<file path="src/rtl/reg_writeback_queue_if.sv">
// Handshake/bus bundle for reg_writeback_queue.
//   producers : alu_* and lsu_* request/accept, wr_hold from the register file
//   drain     : write_enable / write_address / data_in to the register file
//   lookup    : q_addrK in, q_hitK / q_dataK out for decode forwarding
//   status    : level / full / empty
// master = producer/register-file side, slave = the queue.
interface reg_writeback_queue_if #(
    parameter int unsigned DEPTH = 4,
    parameter int unsigned AW    = 5,
    parameter int unsigned DW    = 32
);
    localparam int unsigned LW = $clog2(DEPTH) + 1;

    logic          alu_valid;
    logic          alu_ready;
    logic [AW-1:0] alu_addr;
    logic [DW-1:0] alu_data;
    logic          lsu_valid;
    logic          lsu_ready;
    logic [AW-1:0] lsu_addr;
    logic [DW-1:0] lsu_data;
    logic          wr_hold;
    logic          write_enable;
    logic [AW-1:0] write_address;
    logic [DW-1:0] data_in;
    logic [AW-1:0] q_addr1;
    logic [AW-1:0] q_addr2;
    logic          q_hit1;
    logic          q_hit2;
    logic [DW-1:0] q_data1;
    logic [DW-1:0] q_data2;
    logic [LW-1:0] level;
    logic          full;
    logic          empty;

    modport master (
        output alu_valid, alu_addr, alu_data,
        output lsu_valid, lsu_addr, lsu_data,
        output wr_hold, q_addr1, q_addr2,
        input  alu_ready, lsu_ready,
        input  write_enable, write_address, data_in,
        input  q_hit1, q_hit2, q_data1, q_data2,
        input  level, full, empty
    );

    modport slave (
        input  alu_valid, alu_addr, alu_data,
        input  lsu_valid, lsu_addr, lsu_data,
        input  wr_hold, q_addr1, q_addr2,
        output alu_ready, lsu_ready,
        output write_enable, write_address, data_in,
        output q_hit1, q_hit2, q_data1, q_data2,
        output level, full, empty
    );
endinterface

</file>
<file path="src/rtl/reg_writeback_queue.sv">
// In-order write-back queue in front of the register file's single write port.
// Accepts writes from ALU and LSU (ALU wins a lone free slot, ALU is older on a
// dual accept), drains one entry per cycle unless wr_hold, and offers two
// combinational lookups returning the youngest queued write to an address.
//   clk   : rising-edge clock
//   rst_n : asynchronous active-low reset, discards all queued writes
//   bus   : reg_writeback_queue_if.slave (request, drain, lookup, status)
module reg_writeback_queue #(
    parameter int unsigned DEPTH = 4,
    parameter int unsigned NREGS = 24,
    parameter int unsigned AW    = 5,
    parameter int unsigned DW    = 32
) (
    input  logic                   clk,
    input  logic                   rst_n,
    reg_writeback_queue_if.slave   bus
);
    localparam int unsigned PW = $clog2(DEPTH);
    localparam int unsigned LW = PW + 1;
    localparam int unsigned FW = LW + 1;

    logic [AW-1:0] addr_q [DEPTH];
    logic [DW-1:0] data_q [DEPTH];
    logic [PW-1:0] rd_ptr_q, rd_ptr_d;
    logic [PW-1:0] wr_ptr_q, wr_ptr_d;
    logic [LW-1:0] count_q, count_d;

    logic          empty_c;
    logic          pop_c;
    logic [FW-1:0] free_c;
    logic          alu_ready_c;
    logic          lsu_ready_c;
    logic          alu_push_c;
    logic          lsu_push_c;
    logic [PW-1:0] lsu_slot_c;

    // Drain: head goes out whenever something is queued and the file is not busy.
    assign empty_c = (count_q == '0);
    assign pop_c   = !empty_c && !bus.wr_hold;

    // A same-cycle pop frees a slot, so a full queue can still take one request.
    assign free_c      = FW'(DEPTH) - FW'(count_q) + FW'(pop_c);
    assign alu_ready_c = (free_c >= FW'(1));
    assign lsu_ready_c = (free_c >= FW'(2)) || ((free_c == FW'(1)) && !bus.alu_valid);

    // Out-of-range destinations are accepted but never stored.
    assign alu_push_c = bus.alu_valid && alu_ready_c && (32'(bus.alu_addr) < NREGS);
    assign lsu_push_c = bus.lsu_valid && lsu_ready_c && (32'(bus.lsu_addr) < NREGS);
    assign lsu_slot_c = alu_push_c ? (wr_ptr_q + PW'(1)) : wr_ptr_q;

    // Next-state pointers and occupancy.
    always_comb begin
        rd_ptr_d = rd_ptr_q;
        wr_ptr_d = wr_ptr_q;
        count_d  = count_q;
        if (pop_c) begin
            rd_ptr_d = rd_ptr_q + PW'(1);
        end
        wr_ptr_d = wr_ptr_q + PW'(alu_push_c) + PW'(lsu_push_c);
        count_d  = count_q + LW'(alu_push_c) + LW'(lsu_push_c) - LW'(pop_c);
    end

    // State and storage; ALU entry lands first so it is older than the LSU entry.
    always_ff @(posedge clk or negedge rst_n) begin
        if (!rst_n) begin
            rd_ptr_q <= '0;
            wr_ptr_q <= '0;
            count_q  <= '0;
            for (int unsigned i = 0; i < DEPTH; i++) begin
                addr_q[i] <= '0;
                data_q[i] <= '0;
            end
        end else begin
            rd_ptr_q <= rd_ptr_d;
            wr_ptr_q <= wr_ptr_d;
            count_q  <= count_d;
            if (alu_push_c) begin
                addr_q[wr_ptr_q] <= bus.alu_addr;
                data_q[wr_ptr_q] <= bus.alu_data;
            end
            if (lsu_push_c) begin
                addr_q[lsu_slot_c] <= bus.lsu_addr;
                data_q[lsu_slot_c] <= bus.lsu_data;
            end
        end
    end

    // Forwarding lookups: walk oldest to youngest so the youngest match wins.
    // Stored addresses are always in range, so an out-of-range query never hits.
    logic [PW-1:0] idx_c;
    logic          hit1_c, hit2_c;
    logic [DW-1:0] fwd1_c, fwd2_c;

    always_comb begin
        idx_c  = '0;
        hit1_c = 1'b0;
        hit2_c = 1'b0;
        fwd1_c = '0;
        fwd2_c = '0;
        for (int unsigned i = 0; i < DEPTH; i++) begin
            idx_c = rd_ptr_q + PW'(i);
            if (LW'(i) < count_q) begin
                if (addr_q[idx_c] == bus.q_addr1) begin
                    hit1_c = 1'b1;
                    fwd1_c = data_q[idx_c];
                end
                if (addr_q[idx_c] == bus.q_addr2) begin
                    hit2_c = 1'b1;
                    fwd2_c = data_q[idx_c];
                end
            end
        end
    end

    assign bus.alu_ready     = alu_ready_c;
    assign bus.lsu_ready     = lsu_ready_c;
    assign bus.write_enable  = pop_c;
    assign bus.write_address = empty_c ? '0 : addr_q[rd_ptr_q];
    assign bus.data_in       = empty_c ? '0 : data_q[rd_ptr_q];
    assign bus.q_hit1        = hit1_c;
    assign bus.q_hit2        = hit2_c;
    assign bus.q_data1       = fwd1_c;
    assign bus.q_data2       = fwd2_c;
    assign bus.level         = count_q;
    assign bus.full          = (count_q == LW'(DEPTH));
    assign bus.empty         = empty_c;
endmodule

</file>
<file path="src/flat_wrapper.sv">
// flat-port wrapper written by rule: the top's interface ports become plain ports
module reg_writeback_queue_flat 
#(
    parameter int unsigned DEPTH = 4,
    parameter int unsigned NREGS = 24,
    parameter int unsigned AW    = 5,
    parameter int unsigned DW    = 32
)
  (clk, rst_n, bus_alu_valid, bus_alu_addr, bus_alu_data, bus_lsu_valid, bus_lsu_addr, bus_lsu_data, bus_wr_hold, bus_q_addr1, bus_q_addr2, bus_alu_ready, bus_lsu_ready, bus_write_enable, bus_write_address, bus_data_in, bus_q_hit1, bus_q_hit2, bus_q_data1, bus_q_data2, bus_level, bus_full, bus_empty);
  reg_writeback_queue_if #(.DEPTH(DEPTH), .AW(AW), .DW(DW)) bus_i ();
  input  logic clk;
  input  logic rst_n;
  input wire logic [$bits(bus_i.alu_valid)-1:0] bus_alu_valid;
  input wire logic [$bits(bus_i.alu_addr)-1:0] bus_alu_addr;
  input wire logic [$bits(bus_i.alu_data)-1:0] bus_alu_data;
  input wire logic [$bits(bus_i.lsu_valid)-1:0] bus_lsu_valid;
  input wire logic [$bits(bus_i.lsu_addr)-1:0] bus_lsu_addr;
  input wire logic [$bits(bus_i.lsu_data)-1:0] bus_lsu_data;
  input wire logic [$bits(bus_i.wr_hold)-1:0] bus_wr_hold;
  input wire logic [$bits(bus_i.q_addr1)-1:0] bus_q_addr1;
  input wire logic [$bits(bus_i.q_addr2)-1:0] bus_q_addr2;
  output wire logic [$bits(bus_i.alu_ready)-1:0] bus_alu_ready;
  output wire logic [$bits(bus_i.lsu_ready)-1:0] bus_lsu_ready;
  output wire logic [$bits(bus_i.write_enable)-1:0] bus_write_enable;
  output wire logic [$bits(bus_i.write_address)-1:0] bus_write_address;
  output wire logic [$bits(bus_i.data_in)-1:0] bus_data_in;
  output wire logic [$bits(bus_i.q_hit1)-1:0] bus_q_hit1;
  output wire logic [$bits(bus_i.q_hit2)-1:0] bus_q_hit2;
  output wire logic [$bits(bus_i.q_data1)-1:0] bus_q_data1;
  output wire logic [$bits(bus_i.q_data2)-1:0] bus_q_data2;
  output wire logic [$bits(bus_i.level)-1:0] bus_level;
  output wire logic [$bits(bus_i.full)-1:0] bus_full;
  output wire logic [$bits(bus_i.empty)-1:0] bus_empty;
  assign bus_i.alu_valid = bus_alu_valid;
  assign bus_i.alu_addr = bus_alu_addr;
  assign bus_i.alu_data = bus_alu_data;
  assign bus_i.lsu_valid = bus_lsu_valid;
  assign bus_i.lsu_addr = bus_lsu_addr;
  assign bus_i.lsu_data = bus_lsu_data;
  assign bus_i.wr_hold = bus_wr_hold;
  assign bus_i.q_addr1 = bus_q_addr1;
  assign bus_i.q_addr2 = bus_q_addr2;
  assign bus_alu_ready = bus_i.alu_ready;
  assign bus_lsu_ready = bus_i.lsu_ready;
  assign bus_write_enable = bus_i.write_enable;
  assign bus_write_address = bus_i.write_address;
  assign bus_data_in = bus_i.data_in;
  assign bus_q_hit1 = bus_i.q_hit1;
  assign bus_q_hit2 = bus_i.q_hit2;
  assign bus_q_data1 = bus_i.q_data1;
  assign bus_q_data2 = bus_i.q_data2;
  assign bus_level = bus_i.level;
  assign bus_full = bus_i.full;
  assign bus_empty = bus_i.empty;
  reg_writeback_queue #(.DEPTH(DEPTH), .NREGS(NREGS), .AW(AW), .DW(DW)) u_core (.clk(clk), .rst_n(rst_n), .bus(bus_i));
endmodule
</file>
<file path="config.mk">
export PLATFORM = asap7
export DESIGN_NAME = reg_writeback_queue_flat
export DESIGN_NICKNAME = d
export VERILOG_FILES = /design/src/rtl/reg_writeback_queue_if.sv /design/src/rtl/reg_writeback_queue.sv /design/src/flat_wrapper.sv
export SDC_FILE = /design/constraint.sdc
export NUM_CORES = 1
export LEC_CHECK = 0
export BUFFER_PORTS_ARGS = -buffer_cell BUFx2_ASAP7_75t_R
export CAP_MARGIN = 20
export CELL_PAD_IN_SITES_DETAIL_PLACEMENT = 0
export CELL_PAD_IN_SITES_GLOBAL_PLACEMENT = 1
export CORE_ASPECT_RATIO = 0.5
export CORE_MARGIN = 2.5
export CORE_UTILIZATION = 47
export CORNER = BC
export CTS_CLUSTER_SIZE = 8
export DETAILED_ROUTE_END_ITERATION = 6
export PLACE_DENSITY_LB_ADDON = 0.1
export SYNTH_ARGS = -nofsm -noshare
export SYNTH_HDL_FRONTEND = slang
export SYNTH_SLANG_ARGS = --single-unit
</file>
<file path="constraint.sdc">
# times in ps, capacitances in fF
create_clock -name clk -period 380 [get_ports clk]
set_input_delay 38 -clock clk [delete_from_list [all_inputs] [get_ports clk]]
set_output_delay 38 -clock clk [all_outputs]
set_load 2 [all_outputs]
</file>
# Word-level counts from Yosys, hierarchy flattened
# Cells that the tools add are included.
# op_classes
n_addsub	11
mul	0
n_div	0
n_lt_le_gt_ge	16
eq_ne	10
n_shift	0
mux	75
bitwise_logic	6
reduce_logical	13
# ops
cell	count
two-way mux 32 bit	27
binary-select mux 32 bit (select 2 bit)	4
bitwise mux 128 bit	2
two-way mux 128 bit	2
demux 32 bit (select 2 bit)	2
two-way mux 5 bit	11
binary-select mux 5 bit (select 2 bit)	4
bitwise mux 20 bit	2
equality test 5 bit	8
two-way mux 20 bit	2
demux 5 bit (select 2 bit)	2
greater-or-equal comparator 3 bit, second input constant	6
NOT 2 -> 3 bit	6
two-way mux 1 bit	16
less-than comparator 5 bit, second input constant	2
logical AND 1 bit	8
adder 3 x 1 -> 3 bit	2
less-than comparator 1 x 3 -> 1 bit, first input constant	2
less-than comparator 2 x 3 -> 1 bit, first input constant	2
less-than comparator 3 x 1 -> 1 bit, second input constant	2
adder 2 x 1 -> 2 bit	2
adder 2 x 1 -> 2 bit, second input constant	2
adder 2 bit, second input constant	2
adder 4 x 1 -> 4 bit	1
10 further kinds	12
# totals
regBits	155
latchBits	0
mem_bits_rw	0
romBits	0
input_bits	89
out_inout_bits	111
wordCells	142
memories	0

# Longest topological paths before layout
# Gate-level depths: netlist of the first run.
# logic_depth
depth_word	15
ltp_mapped	12
ltp_nobuf	9

# Worst setup path after synthesis of the first run
# No wires, ideal clock.
# synth_path
path_type	register to output
startpoint	register u_core.rd_ptr_q[0]
endpoint	output port bus_q_data2[21]
arrival_ps	265.1
slack_ps	76.9
stages_incl_launch_ff	12
path_buffers	3
cell_sequence	DFFASRHQNx1 -> INVx2 -> BUFx4f -> OA211x2 -> AO21x1 -> XNOR2x2 -> OAI21x1 -> OR4x1 -> BUFx3 -> BUFx2 -> OR3x1 -> OA211x2
# synth_between
elab_chain_cells	13
word_cells_on_any_way	43
cone_classes	3 x add/sub; 4 x eq/ne; 32 x mux; 4 x bitwise
# synth_lines
item	line_no	rtl
start: declaration	reg_writeback_queue.sv:24	logic [PW-1:0] rd_ptr_q, rd_ptr_d;
start signal: assignment	reg_writeback_queue.sv:74	rd_ptr_q <= rd_ptr_d;
parallel branches: the longest is 12 deep, another holds adder 2 x 1 -> 2 bit	--	
two-way mux 32 bit *	reg_writeback_queue.sv:102	if (LW'(i) < count_q) begin
end: declaration	flat_wrapper.sv:30	output wire logic [$bits(bus_i.q_data2)-1:0] bus_q_data2;
# Mark *: on every way between the ends. The select of a mux whose other input is x is not followed.

# Worst setup path after layout of the first run
# layout_path
startpoint	register u_core.rd_ptr_q[1]
endpoint	output port bus_q_data1[16]
# layout_between
elab_chain_cells	13
word_cells_on_any_way	43
cone_classes	3 x add/sub; 4 x eq/ne; 32 x mux; 4 x bitwise
# layout_lines
item	line_no	rtl
parallel branches: the longest is 12 deep, another holds adder 2 x 1 -> 2 bit	--	
two-way mux 32 bit *	reg_writeback_queue.sv:102	
end: declaration	flat_wrapper.sv:29	output wire logic [$bits(bus_i.q_data1)-1:0] bus_q_data1;
# Marks and branches as above.

==> summary.txt, run 1 <==
Critical path
  • WP data required: 342 ps
  • FF-to-FF End: u_core.data_q[126]
  • Worst r2r src: u_core.bus.level[0]
  • Crit. End Element: output port
  • Crit start category: register
  • R2R depth: 8
  • CP Max Fanout: 83
  • Crit path kind: register to output port
  • Critical path arrival: 369 ps
  • R2R setup slack: around 37 ps

Global route
  • Overall track demand over capacity in global routing: 11.3%
  • First-pass GRT wire length: 10.2 mm
  • Grt ovf: 0
  • Vias in the first global route: ~17000
  • Largest net degree at the start of global routing: 84

Timing
  • Slew headroom: 47.0%
  • Slew Viols, Final: 0
  • Final number of hold-violating endpoints: 0
  • Final setup viols: 65
  • RSZ-0062 raised after global routing: yes
  • Period minus WS final: 407 ps
  • Worst hold slack: 4.31 ps
  • Worst-margin pin slew: 169 ps
  • Max Clk Rate: 2460 MHz
  • Setup tns final: -1292 ps
  • Setup WS post-layout: -27.1 ps
  • Setup Skew: 7.06 ps
  • Period utilization: 107%

Floorplanning
  • Die area: 724 sq um
  • Core box area: 454 sq um
  • Row cnt: between 50 and 60
  • IO Pins: 200
  • Die X: 35.6 um
  • Initial Util: roughly 49%
  • Die Y-Extent: roughly 20 um

Drt
  • DR vias: roughly 20000
  • Drt wl/cell: a little under 3 um
  • # DRC: 0
  • Post-DRT Antenna Nets: 0
  • Detailed-routed wire length on M3: 3.35 mm
  • Drt pass-1 iters: 4
  • Final wirelength: 7.03 mm
  • M4 routed WL: ~920 um
  • M2 Wirelength: 2.45 mm
  • Initial drt markers: 673
  • Vias/cell: 8.30

Place
  • Pre-CTS setup slack: 0.155 ps
  • Port Buf Inserts: 199
  • Dpl hpwl: 4.53 mm
  • GPL Wtd Cong: 0.579

Finish
  • Area grow syn2layout: 18.1%
  • Inserted Diodes: 0
  • Share of cells above drive strength 1: 44.9%
  • Fill cells: 2705
  • Multi-input gate area: 142 sq um
  • Register area: 58.8 sq um
  • Nets@finish: 2318

Synthesis
  • Synth area leader: DFFASRHQNx1
  • Post-synth ARST share: 100%
  • Yosys warning count: 1
  • Mapped Cells: about 1800
  • Netlist Area Pre-Place: 221 sq um
  • Avg Cell Area, Syn: 0.120 sq um
  • Prevailing post-synth register cell: DFFASRHQNx1
  • Post-synth top area share: 26.6%
  • #FFs+latches synth: 155
  • Count leader, synth: AO21x1
  • Synth area leaders: DFFASRHQNx1, AO21x1, OA211x2, NOR2x1, AO221x1
  • Post-synthesis sequential area ratio: 26.6%
  • Yosys cell types: 41
  • Synth top cells by count: AO21x1, NOR2x1, DFFASRHQNx1

Pwr
  • Worst IR drop on VDD: 0.0105 V
  • Pwr Total: 8760 uW
  • Lkg Pwr: 0.161 uW
  • Power per cell area: roughly 34000 nW/um^2

Min path
  • Hold Path End: u_core.addr_q[17]
  • WHS Path Cells: 3
  • Hold/Removal Path Class: primary input to register
  • Hold Path Origin: bus_lsu_addr[2]

Clocking
  • Clk buf depth: 2
  • CTS tree: built
  • H-tree Lvls: 4
  • Clock Sinks: around 160
  • Clk pin slew, worst setup/hold paths: 13 ps
  • Clk Tree Root Cell: BUFx8
  • Clock Latency Late Sink: between 60 and 70 ps
  • CTS buffer count: 17

Outcome
  • Status: complete, but fails checks
  • Failing checks: negative setup slack

Flow run
  • Max-Cap Viols: 0
## layer usage
metal  up-vias  part of all wire (%)  GRT usage [%]
M7           -                     0              0
M6           0                     0              0
M5           2                   4.4           3.00
M4         245                    13           3.18
M3        1568                    48           22.8
M2       10800                    35           25.8
M1        7092                     -              -
## state kept, by name, indices dropped and copies added, names as in the netlist
name and cells:
u_core.addr_q 20, u_core.wr_ptr_q 2, u_core.data_q 128, u_core.bus.level 3, u_core.rd_ptr_q 2
## cell usage in the layout, fill, tap and decap left out, types with 4 or more instances in the layout
master       instances
DFFASRHQNx1        155
OR2x2              108
AO221x1            106
INVx4                4
BUFx4f               5
BUFx3               94
NOR2x1             190
AO21x1             236
BUFx6f              55
AO32x1              31
AND2x2             110
BUFx16f             16
OAI21x1              6
AND3x1               9
OA211x2            150
BUFx2              217
XOR2x2              11
NAND2x1            113
OA21x2             151
OR3x1               72
TIEHIx1            155
AOI21x1             14
XNOR2x1              9
BUFx12f              9
AO21x2              11
INVx1              120
NAND2x2              8
XNOR2x2             26
AND4x1               5
## metrics by stage
| step | util, % | instance area [sq um] | cells |
|---|---|---|---|
| after floorplan | - | 227 | 1998 |
| after global placement | 52.4 | 238 | 2221 |
| after detailed placement | 52.4 | 238 | 2221 |
| after CTS | 57.1 | 259 | 2374 |
| after global routing | 57.4 | 261 | 2377 |
| final | 57.4 | 261 | 2377 |
## repair_timing
action / in CTS / in global routing
setup endpoints to repair: 66 / 66
resized for setup: 144 / 27
hold endpoints to repair: 175 / 0
hold buffers: 83 / 0
cloned: 14 / 1
setup buffers: 24 / 2
pin swaps: 17 / 45
## worst max path at each step
stage | cells past startpoint | startpoint | end | slack, ps
final | 10 | u_core.rd_ptr_q[1] | bus_q_data1[16] | -27
after global routing | 13 | u_core.rd_ptr_q[1] | bus_q_data2[18] | -33
after CTS | 12 | u_core.rd_ptr_q[1] | bus_q_data1[28] | -24
after detailed placement | 10 | u_core.rd_ptr_q[0] | bus_q_data1[16] | 0.2
after global placement | 10 | u_core.rd_ptr_q[0] | bus_q_data1[16] | 2
after floorplan | 11 | u_core.rd_ptr_q[0] | bus_q_data2[21] | 77
## worst max-delay path, stage by stage, from the launching register on
cell and delay, ps:
DFFASRHQNx1 42, BUFx6f 20, BUFx4f 22, BUFx6f 29, NAND2x1 34, OA211x2 24, AO21x1 12, AND2x2 18
AO221x1 18, OA211x2 21, BUFx3 15
## cell families after synthesis
family,share of synthesized area [%]
AOI/OAI and AO/OA,34.9
adders and majority gates,0.278
DFF,26.6
buffers and inverters,9.29
other,0.0198
and+or+nand+nor,25.4
xor gates and xnor gates,3.40
## area by class of cell
class | instances | area share (%)
Multi-Input combinational cell | 1391 | 54.6
Sequential cell | 155 | 22.6
Timing Repair Buffer | 381 | 13.6
Tie cell | 155 | 2.60
Clock buffer | 22 | 2.36
Inverter | 124 | 2.19
Tap cell | 138 | 1.54
Clock inverter | 10 | 0.521
Timing Repair inverter | 1 | 0.0336
## power by group
part / internal, uW / switching (uW)
clock: 479 / 308
combinational: 3490 / 3000
sequential: 1110 / 370
(Power assumes the default switching activity.)
==> run 2: changes to the inputs <==
- ABC_AREA: not set -> 1
- CORE_UTILIZATION: 47 -> 48
==> summary.txt, run 2 <==
Synthesis
  • Synth area leaders: DFFASRHQNx1, NOR2x1, OAI21x1, AOI21x1, NAND2x1
  • Synth top cells by count: NOR2x1, NAND2x1, OAI21x1
  • Yosys warning count: 1
  • Mapped Cells: around 2300
  • Post-synth ARST share: 100%
  • Prevailing post-synth register cell: DFFASRHQNx1
  • #FFs+latches synth: 155
  • Avg Cell Area, Syn: about 0.12 sq um
  • Synth area leader: DFFASRHQNx1
  • Post-synth top area share: 21.5%
  • Count leader, synth: NOR2x1
  • Yosys cell types: 37
  • Netlist Area Pre-Place: 273 sq um
  • Post-synthesis sequential area ratio: 21.5%

Floorplanning
  • Initial Util: 49.2%
  • Core box area: around 550 sq um
  • Die area: 846 sq um
  • IO Pins: 200
  • Row cnt: around 60
  • Die Y-Extent: 21.9 um
  • Die X: 38.7 um

Pwr
  • Worst IR drop on VDD: 0.0131 V
  • Lkg Pwr: 0.197 uW
  • Power per cell area: 32300 nW/um^2

Clocking
  • Clock Sinks: 155
  • Clk pin slew, worst setup/hold paths: about 12 ps
  • CTS buffer count: 17
  • Clk Tree Root Cell: BUFx8
  • Clk buf depth: 2
  • Clock Latency Late Sink: 67 ps
  • H-tree Lvls: 4
  • CTS tree: built

Critical path
  • Worst r2r src: u_core.bus.level[1]
  • CP Max Fanout: 70
  • R2R setup slack: 50 ps
  • Crit start category: register
  • FF-to-FF End: u_core.data_q[32]
  • Crit path kind: register to output port
  • Critical path arrival: 381 ps
  • WP data required: 342 ps
  • R2R depth: 11
  • Crit. End Element: output port

Timing
  • Period utilization: 110%
  • Setup tns final: -1722 ps
  • Worst-margin pin slew: 209 ps
  • Setup Skew: 10.6 ps
  • Worst hold slack: 3.35 ps
  • RSZ-0062 raised after global routing: yes
  • Final setup viols: 79
  • Max Clk Rate: approximately 2400 MHz
  • Slew headroom: 34.7%
  • Setup WS post-layout: -39.0 ps
  • Period minus WS final: roughly 420 ps
  • Final number of hold-violating endpoints: 0
  • Slew Viols, Final: 0

Place
  • Port Buf Inserts: 199
  • Dpl hpwl: 5.87 mm
  • GPL Wtd Cong: 0.571

Finish
  • Nets@finish: 2798
  • Area grow syn2layout: 17.4%
  • Most common cell after layout, fill and taps aside: NOR2x1
  • Inserted Diodes: 0
  • Share of cells above drive strength 1: 31.5%
  • Most flop-heavy register: u_core.data_q
  • Most frequent cells in the layout: NOR2x1, NAND2x1, OAI21x1
  • Max FFs per register: 128

Min path
  • WHS Path Cells: 4
  • Hold Path Origin: bus_alu_data[17]
  • Hold Path End: u_core.data_q[49]
  • Hold/Removal Path Class: primary input to register

Global route
  • Largest net degree at the start of global routing: 100
  • Vias in the first global route: 19700
  • Overall track demand over capacity in global routing: 11.0%
  • First-pass GRT wire length: 11.6 mm
  • Grt ovf: 0

Drt
  • Final wirelength: approximately 8.1 mm
  • Drt wl/cell: 2.81 um
  • Drt pass-1 iters: 3
  • DR vias: 22500
  • # DRC: 0
  • Post-DRT Antenna Nets: 0
  • Initial drt markers: 301
  • Vias/cell: 7.83

Outcome
  • Status: complete, but fails checks
  • Failing checks: negative setup slack

Flow run
  • Max-Cap Viols: 0
-- run 2: layer usage --
| layer | global-route usage [%] | wire [um] |
|---|---|---|
| M7 | 0 | 0 |
| M6 | 0 | 3 |
| M5 | 2.49 | 247 |
| M4 | 2.66 | 871 |
| M3 | 22.3 | 3900 |
| M2 | 26.0 | 3060 |
-- run 2: repair_timing --
| item | CTS | global route |
|---|---|---|
| setup buffers | 35 | 23 |
| pin swaps | 18 | 105 |
| endpoints found under the setup margin | 70 | 87 |
| gates resized for setup | 72 | 124 |
| hold buffers | 67 | 0 |
| endpoints found under the hold margin | 169 | 0 |
| gates cloned | 7 | 10 |
-- run 2: critical path, stage by stage (launching register included) --
cell	delay, ps
DFFASRHQNx1	48
BUFx6f	18
INVx3	15
BUFx6f	24
AO21x1	44
AND2x2	18
AOI21x1	15
NOR3x1	19
NOR2x1	13
OAI21x1	10
NAND2x1	8
BUFx2	16
-- run 2: through the flow --
stage | utilization (%) | power, uW | setup WS, ps | instance area [sq um] | std cells
4_1_cts | 56.3 | 10000 | -18.4 | 312 | 2839
3_3_place_gp | 52.7 | 8900 | 27.0 | 292 | 2699
3_5_place_dp | 52.7 | 8930 | 26.9 | 292 | 2699
5_1_grt | 57.8 | 10700 | -40.7 | 320 | 2872
2_1_floorplan | - | 7780 | 83.3 | 279 | 2434
6_report | 57.8 | 10300 | -39.0 | 320 | 2872
-- run 2: worst max path at each step --
stage	depth (start not counted)	slack (ps)	to	startpoint
6_report	11	-39	bus_q_data2[8]	u_core.rd_ptr_q[0]
5_1_grt	11	-41	bus_q_data2[7]	u_core.rd_ptr_q[0]
4_1_cts	14	-18	bus_q_data2[16]	u_core.rd_ptr_q[0]
3_5_place_dp	14	27	bus_q_data1[0]	u_core.rd_ptr_q[0]
3_3_place_gp	14	27	bus_q_data1[0]	u_core.rd_ptr_q[0]
2_1_floorplan	12	83	bus_q_data1[22]	u_core.rd_ptr_q[0]
-- run 2: kinds of logic after synthesis --
| kind of cell | after synthesis | synth area share [%] |
|---|---|---|
| DFF | 155 | 21.5 |
| and+or+nand+nor | 986 | 36.5 |
| xor gates and xnor gates | 21 | 1.25 |
| adders and majority gates | 3 | 0.225 |
| AOI/OAI and AO/OA | 778 | 31.1 |
| buffers and inverters | 336 | 9.31 |
| other | 1 | 0.0160 |
-- run 2: final cells by class --
| cell class | count | area [sq um] |
|---|---|---|
| clock buffers | 19 | 5.72 |
| repair inverters | 1 | 0.0729 |
| fillers | 3299 | 234 |
| clock inverters | 13 | 1.88 |
| tie cells | 155 | 6.78 |
| inverters | 145 | 6.68 |
| well taps | 153 | 4.46 |
| multi-input cells | 1788 | 193 |
| repair buffers | 443 | 43.1 |
| flip-flops and latches | 155 | 58.8 |
-- run 2: where the power goes --
part	internal (uW)	switching (uW)
logic	3380	4690
registers	1120	377
clock network	457	323
total	4960	5390
==> run 3: changes to the inputs <==
==> constraint.sdc (replaced) <==
# times in ps, capacitances in fF
create_clock -name clk -period 380 [get_ports clk]
set_input_delay 38 -clock clk [delete_from_list [all_inputs] [get_ports clk]]
set_output_delay 38 -clock clk [all_outputs]
set_load 10 [all_outputs]
==> summary.txt, run 3 (synthesis gave the netlist of run 2 again) <==
Pwr
  • Lkg Pwr: 0.215 uW
  • Pwr Total: 12400 uW
  • Power per cell area: ~37000 nW/um^2
  • Worst IR drop on VDD: about 0.012 V

Min path
  • WHS Path Cells: 4
  • Hold Path End: u_core.data_q[47]
  • Hold/Removal Path Class: primary input to register
  • Hold Path Origin: bus_alu_data[15]

Finish
  • Most frequent cells in the layout: NOR2x1, NAND2x1, OAI21x1
  • Max FFs per register: 128
  • Area grow syn2layout: 24.0%
  • Nets@finish: roughly 2800
  • Share of cells above drive strength 1: 34.6%
  • Inserted Diodes: 0
  • Most common cell after layout, fill and taps aside: NOR2x1
  • Final core occ: 61.0%
  • Fill cells: 3220
  • Most flop-heavy register: u_core.data_q

Clocking
  • CTS tree: built
  • Clk pin slew, worst setup/hold paths: between 10 and 15 ps
  • H-tree Lvls: 4
  • CTS buffer count: 17
  • Clock Sinks: 155
  • Clock Latency Late Sink: between 60 and 70 ps
  • Clk Tree Root Cell: BUFx8
  • Clk buf depth: 2

Critical path
  • Crit. End Element: output port
  • Critical path arrival: 381 ps
  • Worst r2r src: u_core.bus.level[1]
  • FF-to-FF End: u_core.data_q[53]
  • Crit start category: register
  • Crit path kind: register to output port
  • WP data required: around 340 ps
  • R2R setup slack: 33 ps
  • CP Max Fanout: 15
  • R2R depth: 11

Floorplanning
  • Initial Util: 49.2%
  • Die X: just under 40 um
  • IO Pins: 200
  • Core box area: 554 sq um
  • Die area: 846 sq um
  • Row cnt: 61
  • Die Y-Extent: between 20 and 25 um

Drt
  • M2 Wirelength: 3.05 mm
  • Final wirelength: slightly above 8 mm
  • Initial drt markers: 301
  • Drt wl/cell: between 2 and 3 um
  • Vias/cell: 7.69
  • Drt pass-1 iters: 3
  • M4 routed WL: between 800 and 900 um
  • Detailed-routed wire length on M3: 3.94 mm
  • DR vias: 22400
  • Post-DRT Antenna Nets: 0
  • # DRC: 0

Timing
  • Slew headroom: a little over two fifths
  • Final setup viols: between 60 and 70
  • Period utilization: 110%
  • Final number of hold-violating endpoints: 0
  • Max Clk Rate: between 2000 and 2500 MHz
  • Period minus WS final: 419 ps
  • Setup Skew: 12.3 ps
  • Slew Viols, Final: 0
  • RSZ-0062 raised after global routing: yes
  • Worst hold slack: 2.06 ps
  • Worst-margin pin slew: 184 ps
  • Setup tns final: -1712 ps
  • Setup WS post-layout: -38.9 ps

Outcome
  • Status: complete, but fails checks
  • Failing checks: negative setup slack

Global route
  • First-pass GRT wire length: 11.6 mm
  • Overall track demand over capacity in global routing: 11.0%
  • Grt ovf: 0
  • Vias in the first global route: 19700
  • Largest net degree at the start of global routing: 57

Flow run
  • Max-Cap Viols: 0

Place
  • Port Buf Inserts: a little under 200
  • GPL Wtd Cong: 0.574
  • Dpl hpwl: 5.88 mm
run 3: worst max path at each step:
stage          cells after the start               to                from
2_1_floorplan                     14  bus_q_data2[11]  u_core.rd_ptr_q[0]
3_3_place_gp                      13   bus_q_data2[8]  u_core.rd_ptr_q[0]
3_5_place_dp                      14   bus_q_data2[8]  u_core.rd_ptr_q[0]
4_1_cts                           14   bus_q_data2[8]  u_core.rd_ptr_q[0]
5_1_grt                           16  bus_q_data1[13]  u_core.rd_ptr_q[0]
6_report                          15  bus_q_data2[21]  u_core.rd_ptr_q[0]
run 3: per-layer routing:
metal / GRT usage [%] / part of all wire [%] / up-vias
M7: 0 / 0 / -
M6: 0 / 0 / 0
M5: 2.04 / 2.7 / 2
M4: 2.76 / 11 / 207
M3: 22.5 / 49 / 1338
M2: 25.7 / 38 / 12600
M1: - / - / 8229
run 3: cell type report:
class                           count  area (sq um)  area share, %
Multi-Input combinational cell   1788           199           58.7
Sequential cell                   155          58.8           17.4
Timing Repair Buffer              483          54.4           16.1
Tie cell                          155          6.78           2.00
Inverter                          145          6.77           2.00
Clock buffer                       19          5.61           1.66
Tap cell                          153          4.46           1.32
Clock inverter                     13          2.76          0.815
Timing Repair inverter              1        0.0875         0.0259
run 3: timing repair:
item,in CTS,in global routing
endpoints found under the setup margin,88,89
cloned,9,8
setup buffers,41,56
hold buffers,70,0
pin swaps,38,101
resized for setup,269,195
hold endpoints to repair,165,0
run 3: metrics by stage:
step | worst slack, ps | instance area [sq um] | cells
after floorplan | 63.7 | 279 | 2434
after global placement | 10.2 | 293 | 2700
after detailed placement | 6.18 | 293 | 2700
after CTS | -20.8 | 321 | 2852
after global routing | -41.3 | 338 | 2912
final | -38.9 | 338 | 2912
run 3: critical path, stage by stage (launching register included):
cell and delay [ps]:
DFFASRHQNx1 45, BUFx6f 22, BUFx12f 17, BUFx12f 14
NAND2x2 15, AND3x4 23, OAI21x1 9, NAND2x1 16
NOR2x2 17, INVx4 12, BUFx12f 15, NOR3x1 24
NOR2x1 13, OAI21x1 10, NAND2x1 10, BUFx6f 17
run 3: report_power, final:
| part | leakage (uW) | internal (uW) | switching (uW) |
|---|---|---|---|
| Sequential | 0.0183 | 1120 | 379 |
| Combinational | 0.190 | 4010 | 6110 |
| Clock | 0.00685 | 456 | 343 |
| Total | 0.215 | 5580 | 6830 |
